`src/rtl/adc_scan_pkg.sv`:
```
// adc_scan_pkg: FSM state encoding and command/timeout constants shared by adc_scan_ctrl
package adc_scan_pkg;
  typedef enum logic [2:0] {IDLE, WAIT_TICK, ISSUE, WAIT_XFER, NEXT} scan_state_e;
  localparam logic [3:0] CMD_PREFIX = 4'b0001;
  localparam int TIMEOUT_CYCLES = 1023;
endpackage

```
`src/rtl/scan_tick_gen.sv`:
```
// scan_tick_gen: down-counter that emits a one-cycle tick every period+1 cycles while enabled
module scan_tick_gen #(
  parameter int PERIOD_WIDTH = 16
) (
  input  logic                    clk,
  input  logic                    rst,
  input  logic                    enable,
  input  logic [PERIOD_WIDTH-1:0] period,
  output logic                    tick
);
  logic [PERIOD_WIDTH-1:0] cnt;
  assign tick = enable && cnt == '0;
  always_ff @(posedge clk or negedge rst) begin
    if (!rst) cnt <= '0;
    else cnt <= (!enable || tick) ? period : cnt - 1'b1;
  end
endmodule

```
`src/rtl/adc_scan_ctrl.sv`:
```
// adc_scan_ctrl: periodic masked ADC channel scan over an SPI master.
// Define ADC_SCAN_TIMEOUT_EN to add the 1023-cycle transfer timeout and the sticky tmo flag.
module adc_scan_ctrl
  import adc_scan_pkg::*;
#(
  parameter int DATA_WIDTH   = 16,
  parameter int NUM_CH       = 8,
  parameter int CH_WIDTH     = 3,
  parameter int PERIOD_WIDTH = 16
) (
  input  logic                    clk,
  input  logic                    rst,
  input  logic                    enable,
  input  logic [NUM_CH-1:0]       ch_mask,
  input  logic [PERIOD_WIDTH-1:0] period,
  input  logic                    ovf_clr,
  output logic                    spi_start,
  output logic [DATA_WIDTH-1:0]   spi_data_in,
  input  logic [DATA_WIDTH-1:0]   spi_data_out,
  input  logic                    spi_busy,
  input  logic                    spi_new_data,
  output logic                    sample_valid,
  output logic [CH_WIDTH-1:0]     sample_ch,
  output logic [DATA_WIDTH-1:0]   sample_data,
  output logic                    scan_done,
  output logic                    ovf
`ifdef ADC_SCAN_TIMEOUT_EN
  , output logic                  tmo
`endif
);
  scan_state_e state;
  logic tick, overrun, halt, first_ok, nxt_ok;
  logic [CH_WIDTH-1:0] ch, first_ch, nxt_ch;
  logic [NUM_CH-1:0] mask_r;
`ifdef ADC_SCAN_TIMEOUT_EN
  logic [9:0] tcnt;
`endif

  scan_tick_gen #(.PERIOD_WIDTH(PERIOD_WIDTH)) u_tick (
    .clk(clk), .rst(rst), .enable(enable), .period(period), .tick(tick)
  );

  assign overrun = tick && (state == ISSUE || state == WAIT_XFER || state == NEXT);

  // descending scan so the lowest qualifying index wins
  always_comb begin
    first_ch = '0;
    first_ok = 1'b0;
    nxt_ch = '0;
    nxt_ok = 1'b0;
    for (int k = NUM_CH - 1; k >= 0; k--) begin
      if (ch_mask[k]) begin
        first_ch = CH_WIDTH'(k);
        first_ok = 1'b1;
      end
      if (mask_r[k] && k > int'(ch)) begin
        nxt_ch = CH_WIDTH'(k);
        nxt_ok = 1'b1;
      end
    end
  end

  always_ff @(posedge clk or negedge rst) begin
    if (!rst) begin
      state <= IDLE;
      ch <= '0;
      mask_r <= '0;
      halt <= 1'b0;
      spi_start <= 1'b0;
      spi_data_in <= '0;
      sample_valid <= 1'b0;
      sample_ch <= '0;
      sample_data <= '0;
      scan_done <= 1'b0;
      ovf <= 1'b0;
`ifdef ADC_SCAN_TIMEOUT_EN
      tmo <= 1'b0;
      tcnt <= '0;
`endif
    end else begin
      spi_start <= 1'b0;
      sample_valid <= 1'b0;
      scan_done <= 1'b0;
      ovf <= overrun | (ovf & ~ovf_clr);
`ifdef ADC_SCAN_TIMEOUT_EN
      if (ovf_clr) tmo <= 1'b0;
`endif
      case (state)
        IDLE: state <= enable ? WAIT_TICK : IDLE;
        WAIT_TICK: begin
          if (!enable) state <= IDLE;
          else if (tick) begin
            mask_r <= ch_mask;
            ch <= first_ch;
            scan_done <= !first_ok;
            state <= first_ok ? ISSUE : WAIT_TICK;
          end
        end
        ISSUE: begin
          if (!enable) state <= IDLE;
          else if (!spi_busy) begin
            spi_start <= 1'b1;
            spi_data_in <= {CMD_PREFIX, 4'(ch), {(DATA_WIDTH-8){1'b0}}};
            state <= WAIT_XFER;
`ifdef ADC_SCAN_TIMEOUT_EN
            tcnt <= '0;
`endif
          end
        end
        WAIT_XFER: begin
          // an enable drop here is remembered so the transfer still finishes
          halt <= halt | ~enable;
          if (spi_new_data) begin
            sample_valid <= 1'b1;
            sample_ch <= ch;
            sample_data <= spi_data_out;
            state <= NEXT;
          end
`ifdef ADC_SCAN_TIMEOUT_EN
          else if (tcnt == 10'(TIMEOUT_CYCLES - 1)) begin
            tmo <= 1'b1;
            state <= NEXT;
          end else tcnt <= tcnt + 1'b1;
`endif
        end
        NEXT: begin
          halt <= 1'b0;
          if (halt || !enable) state <= IDLE;
          else if (nxt_ok) begin
            ch <= nxt_ch;
            state <= ISSUE;
          end else begin
            scan_done <= 1'b1;
            state <= WAIT_TICK;
          end
        end
        default: state <= IDLE;
      endcase
    end
  end
endmodule

```
`config.mk`:
```
export PLATFORM = ihp-sg13g2
export DESIGN_NAME = adc_scan_ctrl
export DESIGN_NICKNAME = d
export VERILOG_FILES = /design/src/rtl/adc_scan_pkg.sv /design/src/rtl/scan_tick_gen.sv /design/src/rtl/adc_scan_ctrl.sv
export SDC_FILE = /design/constraint.sdc
export NUM_CORES = 1
export LEC_CHECK = 0
export ABC_AREA = 1
export BUFFER_PORTS_ARGS = -buffer_cell sg13g2_buf_2
export CAP_MARGIN = 20
export CORE_MARGIN = 20
export CORE_UTILIZATION = 30
export CTS_CLUSTER_DIAMETER = 60
export CTS_CLUSTER_SIZE = 6
export DETAILED_ROUTE_END_ITERATION = 10
export GPL_ROUTABILITY_DRIVEN = 0
export PLACE_DENSITY = 0.54
export SKIP_LAST_GASP = 1
export SYNTH_ARGS = -nofsm -noshare
export SYNTH_HDL_FRONTEND = slang
export SYNTH_SLANG_ARGS = --single-unit
```
`constraint.sdc`:
```
create_clock -name clk -period 3.5 [get_ports clk]
set_input_delay 0 -clock clk [delete_from_list [all_inputs] [get_ports clk]]
set_output_delay 0 -clock clk [all_outputs]
set_load 0.01 [all_outputs]
```
* Word level (Yosys, flattened, before mapping)
Index checks and enable logic that the tools add are counted.
Storage, ports and cells: output and inout bits 39, bits in registers 58, logic and storage cells 118
Operators by class: order comparisons 7, bitwise operators 6, reduce and logical (&&, ||, !) cells 24, $add $sub $neg 1, muxes and demuxes 57, eq/ne operators 11
Operators by type and width (count):
- $mux 3 | 24
- $mux 1 | 25
- $logic_not 16->1 | 1
- $mux 16 | 1
- $sub 16x1->16 const B | 1
- $pmux 3 s5 | 1
- $gt 3x3->1 const A | 4
- $ne 2x2->1 const B | 5
- $logic_and 1x1->1 | 9
- $reduce_and 3->1 | 3
- $eq 3x2->1 const B | 2
- $gt 2x3->1 const A | 2
- $mux 2 | 3
- $ne 3x3->1 const B | 2
- $pmux 3 s2 | 1
- $reduce_and 5->1 | 1
- $logic_or 1x1->1 | 4
- $pmux 1 s2 | 2
- $reduce_bool 2->1 | 2
- $eq 3x1->1 const B | 1
- $eq 3x3->1 const B | 1
- $gt 1x3->1 const A | 1
- $logic_not 3->1 | 1
- $not 1->1 | 3
- 4 further kinds | 6

* Logic depth before layout (Yosys ltp)
Gate-level depths: netlist (run 1).
depth after elaboration 12, mapped depth 12, mapped depth without buffers 12

* Hierarchy
A second synthesis (run 1) with hierarchy kept.
Second synthesis, totals: cell total of the unflattened synthesis 332, area, all modules 5247.2 µm²
By module, submodules not included:
- adc_scan_ctrl | area each 3590.6 µm², times used 1, cells an instance 214
- scan_tick_gen | area each 1656.5 µm², times used 1, cells an instance 118

* Worst setup path after synthesis (run 1)
OpenSTA, ideal clock, no wires.
path kind reg2reg, start point reg u_tick.cnt[0], end point reg ch[1], data required time 3381 ps, setup slack 2058 ps, period minus slack after synthesis 1442 ps, setup time 119 ps, arrival time 1322 ps, buffers on the path 1, cell stages (with the launch flop) 12, cells stage by stage dfrbpq_1 > nor2_2 > nand4_1 > nor3_2 > nand4_1 > nor3_2 > nand4_1 > buf_4 > nand2_2 > nand2_2 > nand2_1 > nand2_1
Between the ends: cells in the longest elaborated chain, start to end 4
RTL lines:
- start: declaration | RTL line scan_tick_gen.sv:11 | logic [PERIOD_WIDTH-1:0] cnt;
- start signal: assignment | RTL line scan_tick_gen.sv:15 | else cnt <= (!enable || tick) ? period : cnt - 1'b1;
- $logic_not 16->1 | RTL line scan_tick_gen.sv:12 | assign tick = enable && cnt == '0;
- $logic_and 1x1->1 | RTL line scan_tick_gen.sv:12
- $ne 2x2->1 (no line)
- $reduce_and 5->1 (no line)
- end signal: assignment | RTL line adc_scan_ctrl.sv:94 | ch <= first_ch;
- end signal: assignment | RTL line adc_scan_ctrl.sv:130 | ch <= nxt_ch;
- end: declaration | RTL line adc_scan_ctrl.sv:33 | logic [CH_WIDTH-1:0] ch, first_ch, nxt_ch;
No other way between the ends. A chain may end at the register's enable or synchronous reset.

* Worst setup path in the final report (run 1)
start point reg u_tick.cnt[0], end point reg u_tick.cnt[5]
Between the ends: cells in the longest elaborated chain, start to end 4, elaborated cells on any way between the ends 5, classes of those cells 1 x add/sub; 1 x mux; 3 x reduce/logical
RTL lines (RTL line):
- branches (longest 3 deep; another with $sub 16x1->16)
- $mux 16 (*) | scan_tick_gen.sv:15
Every way passes the cells marked *.

==> summary.txt, run 1 <==
CTS
  • Clock root buffer: buf_4
  • Clock Latency Late Sink: 0.33 ns
  • TritonCTS clock tree: done
  • H-tree depth: 4
  • Cts hold-fix bufs: 44
  • CTS Buf Count: 17
  • CTS max path bufs: 2
  • Post-CTS Resized: 0
  • Clock slew at reported path FFs: 0.03 ns
  • Setup bufs post-CTS: 0
  • Sink Count: 57

Detailed routing
  • Drt pass-1 iters: 4
  • Routed vias/inst: 5.19
  • Final ANT Viol Nets: 0
  • Detailed Route WL: 10000 microns
  • Via count: 2327
  • Routed Metal3 length: 4740 microns
  • Wire length on Metal2: 5220 microns
  • Highest routed layer: Metal4
  • WL/cell: 22.4 microns
  • Drc violations: 0
  • 1st-iter DRT viols: 75
  • WL Metal4: 52 microns

Final layout
  • Fill cells: 967
  • P&R area growth vs syn: 36.4%
  • Share of layout cells above drive strength 1: 22.3%
  • Layout Cells excl Fill: 448
  • Fin nets: 489
  • Ant diodes: 0

Timing
  • RSZ-0062 raised after global routing: no
  • Max-fanout violation count: 1
  • Fin Setup TNS: 0 ns
  • Final Hold Viols: 0
  • Hold slack: 0.0327 ns
  • Clk_skew: 0.00458 ns
  • Pins Over Slew Limit: 0
  • Min Clock Period, post-route: 2.00 ns
  • Setup violations, final: 0
  • Tcrit/Tclk final: 57.1%
  • Max Fclk: 501 MHz
  • Slew HR: 83.1%
  • Slew @ Worst Pin: 0.425 ns

Yosys
  • Top-count cell post-synth: dfrbpq_1
  • Synth Flop Type: dfrbpq_1
  • Post-synthesis simple-gate area fraction: 17.8%
  • Compound-gate portion of the synthesized area: 9.97%
  • Share of the synthesized area in the top cell type: 55.8%
  • Synth warnings: 1
  • Main combinational cell family by area after synthesis: simple AND/OR/NAND/NOR gates
  • FF+latch count, synth: 57
  • Yosys top cell by area: dfrbpq_1
  • Mux contribution to synthesized area: 6.16%
  • XOR/XNOR share of the synthesized area: 2.61%
  • Ranking of synthesized cells by area: dfrbpq_1, mux2_1, nor2_1, a21oi_1, o21ai_1
  • Syn Std Cell Area: 5010 sq um
  • Synth cell count leaders: dfrbpq_1, inv_1, nor2_1
  • Mapped Cells: 300
  • Avg Inst Size Synth: 16.7 sq um
  • Synth unique cells: 27
  • Post-synthesis sequential area ratio: 55.8%

Outcome
  • Failing checks: max-fanout violations
  • Status: complete, but fails checks

GRT
  • Gr ovfl total: 0
  • Initial antenna violation count: 0
  • First-pass GRT wire length: 15700 microns
  • Global Route Usage Sum: 4.94%
  • Vias in the first global route: 2537
  • Pin count of the biggest net entering global routing: 17

Place
  • Post-DP HPWL: 7540 microns
  • IO Port Bufs: 72
  • Cells after DPL: 380

Setup path
  • Crit Path Max Fanout: 8
  • CP Launch Type: flip-flop
  • Crit end category: flip-flop
  • Setup CP Type: flip-flop to flip-flop
  • Crit-path cells: nor2_2 -> nand4_1 -> nor3_2 -> nand4_1 -> nor3_2 -> nand2_1 -> nor2b_2 -> nor2_2 -> buf_1 -> buf_1 -> buf_1 -> nor2_1 -> a21oi_1
  • CP max-delay cell: nand4_1
  • Critical Path Max Stage Delay: 0.28 ns
  • WP data required: 3.70 ns
  • CP most frequent cell: buf_1
  • WP data arrival: 2.20 ns

Floorplanning
  • Starting Density: 31.2%
  • IO Pins: 85
  • Die Height: 169 microns
  • Row Count: 33
  • Well Taps: 0
  • DIE WIDTH: 169 microns
  • Total core area: 16000 sq um
  • Die footprint: 28600 sq um

Power
  • PwrDens: 304 nW/um^2
  • Peak VDD IR: 0.00189 V
  • Leakage power: 0.624 uW

Flow run
  • Max Cap Viol: 0

Hold path
  • Hold Crit Class: input port to flip-flop
==> routing by layer <==
layer	global-route usage, %	vias to the layer above
Metal4	0	0
Metal3	8.33	14
Metal2	11.8	1019
Metal1	-	1294
Metal5	0	-
==> worst max-delay path, delay by kind of cell (launching register included) <==
kind | cells | cell delay, ns
buffers and inverters | 3 | 0.44
DFF | 1 | 0.20
and+or+nand+nor | 9 | 1.18
AOI/OAI and AO/OA | 1 | 0.04
==> sequential cells by signal, summed over array words and instances (netlist names) <==
signal	cells
ch	3
halt	1
mask_r	7
ovf	1
sample_ch	3
sample_data	16
sample_valid	1
scan_done	1
spi_data_in	4
spi_start	1
state	3
u_tick.cnt	16
==> kinds of logic after synthesis <==
| group | count (synthesis) |
|---|---|
| flip-flops | 57 |
| AND/OR/NAND/NOR | 106 |
| XOR/XNOR | 9 |
| buffers and inverters | 56 |
| multiplexers | 17 |
| other | 1 |
| AO/OA/AOI/OAI | 54 |
==> per-stage QoR <==
step                total power (uW)  worst slack (ns)  util [%]  area (sq um)
floorplan                       1350              2.06         -          5090
global placement                1510              1.59      35.4          5680
detailed placement              1510              1.49      35.4          5680
CTS                             2100              1.49      42.6          6830
global route                    2180              1.31      42.6          6830
finish                          2070              1.50      42.6          6830
==> path summary, 6_finish.rpt <==
check	from	end	slack, ns	depth (start not counted)
setup reg to reg	u_tick.cnt[0]	u_tick.cnt[5]	1.50	13
hold / removal	ch_mask[0]	ch[1]	0.03	6
setup / recovery	u_tick.cnt[0]	u_tick.cnt[5]	1.50	13
hold reg to reg	mask_r[2]	mask_r[2]	0.29	2
max in group asynchronous	rst	sample_data[13]	2.51	5
min in group asynchronous	rst	u_tick.cnt[1]	0.25	2
==> layout make-up <==
class,count,area [sq um],share of cell area (%)
inverters,37,201,2.95
tie cells,12,87.1,1.28
repair buffers,132,1490,21.8
clock inverters,7,38.1,0.558
flip-flops and latches,57,2790,40.9
multi-input cells,186,1830,26.8
clock buffers,17,392,5.74
==> power breakdown <==
group / internal, uW / switching [uW]
Sequential: 1100 / 61.8
Combinational: 200 / 168
Clock: 349 / 194
Total: 1650 / 424
==> layout by cell type, fill, tap and decap left out, types with 5 or more instances in the layout <==
master         instances
buf_1                 16
buf_2                 72
o21ai_1               23
inv_1                 44
nand3_1                7
dlygate4sd3_1         44
nor3_1                 8
nor2_1                36
dfrbpq_1              57
tielo                 12
mux2_1                17
xnor2_1                5
buf_8                 16
a21oi_1               27
nand2_1               28
(Power assumes the default switching activity.)
==> run 2, diff against run 1 <==
- clock period: 3.5 -> 2 ns (I/O delays scaled with it)
==> run 2 against run 1 <==
Total power grew 75%. Clock skew up 0.0054 ns. Largest power group unchanged. Via count hardly changed. The flow still finishes with violations (max-fanout violations).
==> summary.txt, run 2 (same netlist as run 1, synthesis figures left out) <==
Outcome
  • Status: complete, but fails checks (unchanged)
  • Failing checks: max-fanout violations (unchanged)

Setup path
  • Setup CP Type: flip-flop to flip-flop (unchanged)
  • CP Launch Type: flip-flop (unchanged)
  • Flop2flop setup slack: 0.15 ns (was 1.50 ns)
  • Critical Path Max Stage Delay: 0.37 ns (was 0.28 ns)
  • Crit Path Max Fanout: 8 (unchanged)
  • Crit path buf inv count: 2 (was 3)
  • Crit end category: flip-flop (unchanged)
  • Top cell family by delay on the critical path: simple AND/OR/NAND/NOR gates (unchanged)
  • CP max-delay cell: dlygate4sd3_1 (was nand4_1)
  • WP data required: 2.21 ns (was 3.70 ns)
  • WP data arrival: 2.06 ns (was 2.20 ns)
  • Crit-path cells: nor2_2 -> nand4_1 -> nor3_2 -> nand4_1 -> nor3_2 -> nand2_1 -> nor2b_2 -> nor2_2 -> buf_2 -> o21ai_1 -> dlygate4sd3_1 (was nor2_2 -> nand4_1 -> nor3_2 -> nand4_1 -> nor3_2 -> nand2_1 -> nor2b_2 -> nor2_2 -> buf_1 -> buf_1 -> buf_1 -> nor2_1 -> a21oi_1)

Floorplanning
  • DIE WIDTH: 169 microns (unchanged)
  • Well Taps: 0 (unchanged)
  • Total core area: 16000 sq um (unchanged)
  • Starting Density: 31.2% (unchanged)
  • Die Height: 169 microns (unchanged)
  • IO Pins: 85 (unchanged)
  • Row Count: 33 (unchanged)
  • Die footprint: 28600 sq um (unchanged)

GRT
  • Vias in the first global route: 2568 (was 2537)
  • Global Route Usage Sum: 5.09% (was 4.94%)
  • Pin count of the biggest net entering global routing: 17 (unchanged)
  • Initial antenna violation count: 0 (unchanged)
  • First-pass GRT wire length: 16100 microns (was 15700 microns)
  • Gr ovfl total: 0 (unchanged)

CTS
  • TritonCTS clock tree: done (unchanged)
  • Sink Count: 57 (unchanged)
  • CTS Buf Count: 17 (unchanged)
  • Clock root buffer: buf_4 (unchanged)
  • Clock slew at reported path FFs: 0.03 ns (about the same)
  • Clock Latency Late Sink: 0.33 ns (about the same)
  • CTS max path bufs: 2 (unchanged)
  • H-tree depth: 4 (unchanged)

Final layout
  • Largest registers: sample_data (16), u_tick.cnt (16), mask_r (7) (unchanged)
  • Finished Cell Area: 6870 sq um (was 6830 sq um)
  • Most frequent cells in the layout: buf_2, dfrbpq_1, dlygate4sd3_1, inv_1, nor2_1 (was buf_2, dfrbpq_1, inv_1, dlygate4sd3_1, nor2_1)
  • Commonest non-fill, non-tap cell in the layout: buf_2 (unchanged)
  • Final core occ: 42.8% (was 42.6%)
  • Fin nets: 493 (was 489)
  • Ant diodes: 0 (unchanged)
  • Area of the multi-input gates: 1830 sq um (unchanged)
  • Fill cells: 998 (was 967)
  • Layout Cells excl Fill: 452 (was 448)
  • FF/Latch Area: 2790 sq um (unchanged)
  • Share of layout cells above drive strength 1: 23.0% (was 22.3%)
  • P&R area growth vs syn: 37.3% (was 36.4%)

Hold path
  • Hold Crit Class: input port to flip-flop (unchanged)

Flow run
  • Max Cap Viol: 0 (unchanged)

Place
  • Cells after DPL: 382 (was 380)
  • Post-DP HPWL: 7620 microns (was 7540 microns)
  • IO Port Bufs: 72 (unchanged)
  • DP Area: 5700 sq um (was 5680 sq um)

Timing
  • Final Hold Viols: 0 (unchanged)
  • Slew @ Worst Pin: 0.402 ns (was 0.425 ns)
  • Pins Over Slew Limit: 0 (unchanged)
  • Max-fanout violation count: 1 (unchanged)
  • RSZ-0062 raised after global routing: no (unchanged)
  • Max Fclk: 541 MHz (was 501 MHz)
  • Tcrit/Tclk final: 92.4% (was 57.1%)
  • Clk_skew: 0.00999 ns (was 0.00458 ns)
  • Min Clock Period, post-route: 1.85 ns (was 2.00 ns)
  • Fin Setup TNS: 0 ns (unchanged)
  • Setup violations, final: 0 (unchanged)
  • Slew HR: 84.0% (was 83.1%)

Detailed routing
  • Routed vias/inst: 5.15 (was 5.19)
  • Via count: 2329 (was 2327)
  • Drc violations: 0 (unchanged)
  • Wire length on Metal2: 5400 microns (was 5220 microns)
  • WL Metal4: 44 microns (was 52 microns)
  • Final ANT Viol Nets: 0 (unchanged)
  • WL/cell: 22.8 microns (was 22.4 microns)
  • 1st-iter DRT viols: 39 (was 75)
  • Detailed Route WL: 10300 microns (was 10000 microns)
  • Routed Metal3 length: 4840 microns (was 4740 microns)
  • Drt pass-1 iters: 4 (unchanged)

Power
  • Total power: 3640 uW (was 2070 uW)
  • Peak VDD IR: 0.00746 V (was 0.00189 V)
  • Leakage power: 0.617 uW (was 0.624 uW)
  • PwrDens: 529 nW/um^2 (was 304 nW/um^2)
## run 2: cell types whose count changed in the layout (fill, tap and decap cells not counted)
| cell | change |
|---|---|
| buf_1 | -1 |
| buf_2 | +4 |
| dlygate4sd3_1 | +1 |
## run 2: repair_timing
item,CTS,global route
endpoints found under the setup margin,0,1
resized for setup,0,1
setup buffers,0,1
endpoints found under the hold margin,54,0
hold buffers,45,0
## run 2: layout make-up
class                      count  share of cell area [%]
clock buffer                  17                    5.70
clock inverter                 7                   0.554
inverter                      37                    2.93
multi-input combinational    186                    26.6
sequential                    57                    40.6
tie                           12                    1.27
timing repair buffer         136                    22.3
## run 2: stage by stage
stage | setup slack (ns) | hold slack (ns)
2_1_floorplan | 0.558 | 0.0810
3_3_place_gp | 0.362 | 0.152
3_5_place_dp | 0.308 | 0.154
4_1_cts | 0.0463 | 0.00684
5_1_grt | 0.00881 | 0.0270
6_report | 0.152 | 0.0160
## run 2: tightest hold or removal path, stage by stage
cell	delay (ns)
buf_2	0.05
inv_1	0.04
nand4_1	0.06
nand2_1	0.06
nand3_1	0.05
nand2_1	0.05
## run 2: metal layers
layer,up-vias,GRT usage (%),part of all wire (%)
Metal1,1296,-,-
Metal2,1024,12.2,53
Metal3,9,8.59,47
Metal4,0,0,0.43
Metal5,-,0,0
## run 2: report_power, final
part	switching (uW)	internal (uW)
Combinational	294	353
Sequential	108	1930
Clock	342	611
Total	744	2890
## run 2: path summary, 6_finish.rpt
| kind | start | end | cells after the start |
|---|---|---|---|
| max | u_tick.cnt[0] | u_tick.cnt[15] | 11 |
| min | ch_mask[0] | ch[1] | 6 |
| max reg2reg | u_tick.cnt[0] | u_tick.cnt[15] | 11 |
| min reg2reg | mask_r[1] | mask_r[1] | 2 |
| max in group asynchronous | rst | sample_data[14] | 5 |
| min in group asynchronous | rst | u_tick.cnt[6] | 2 |
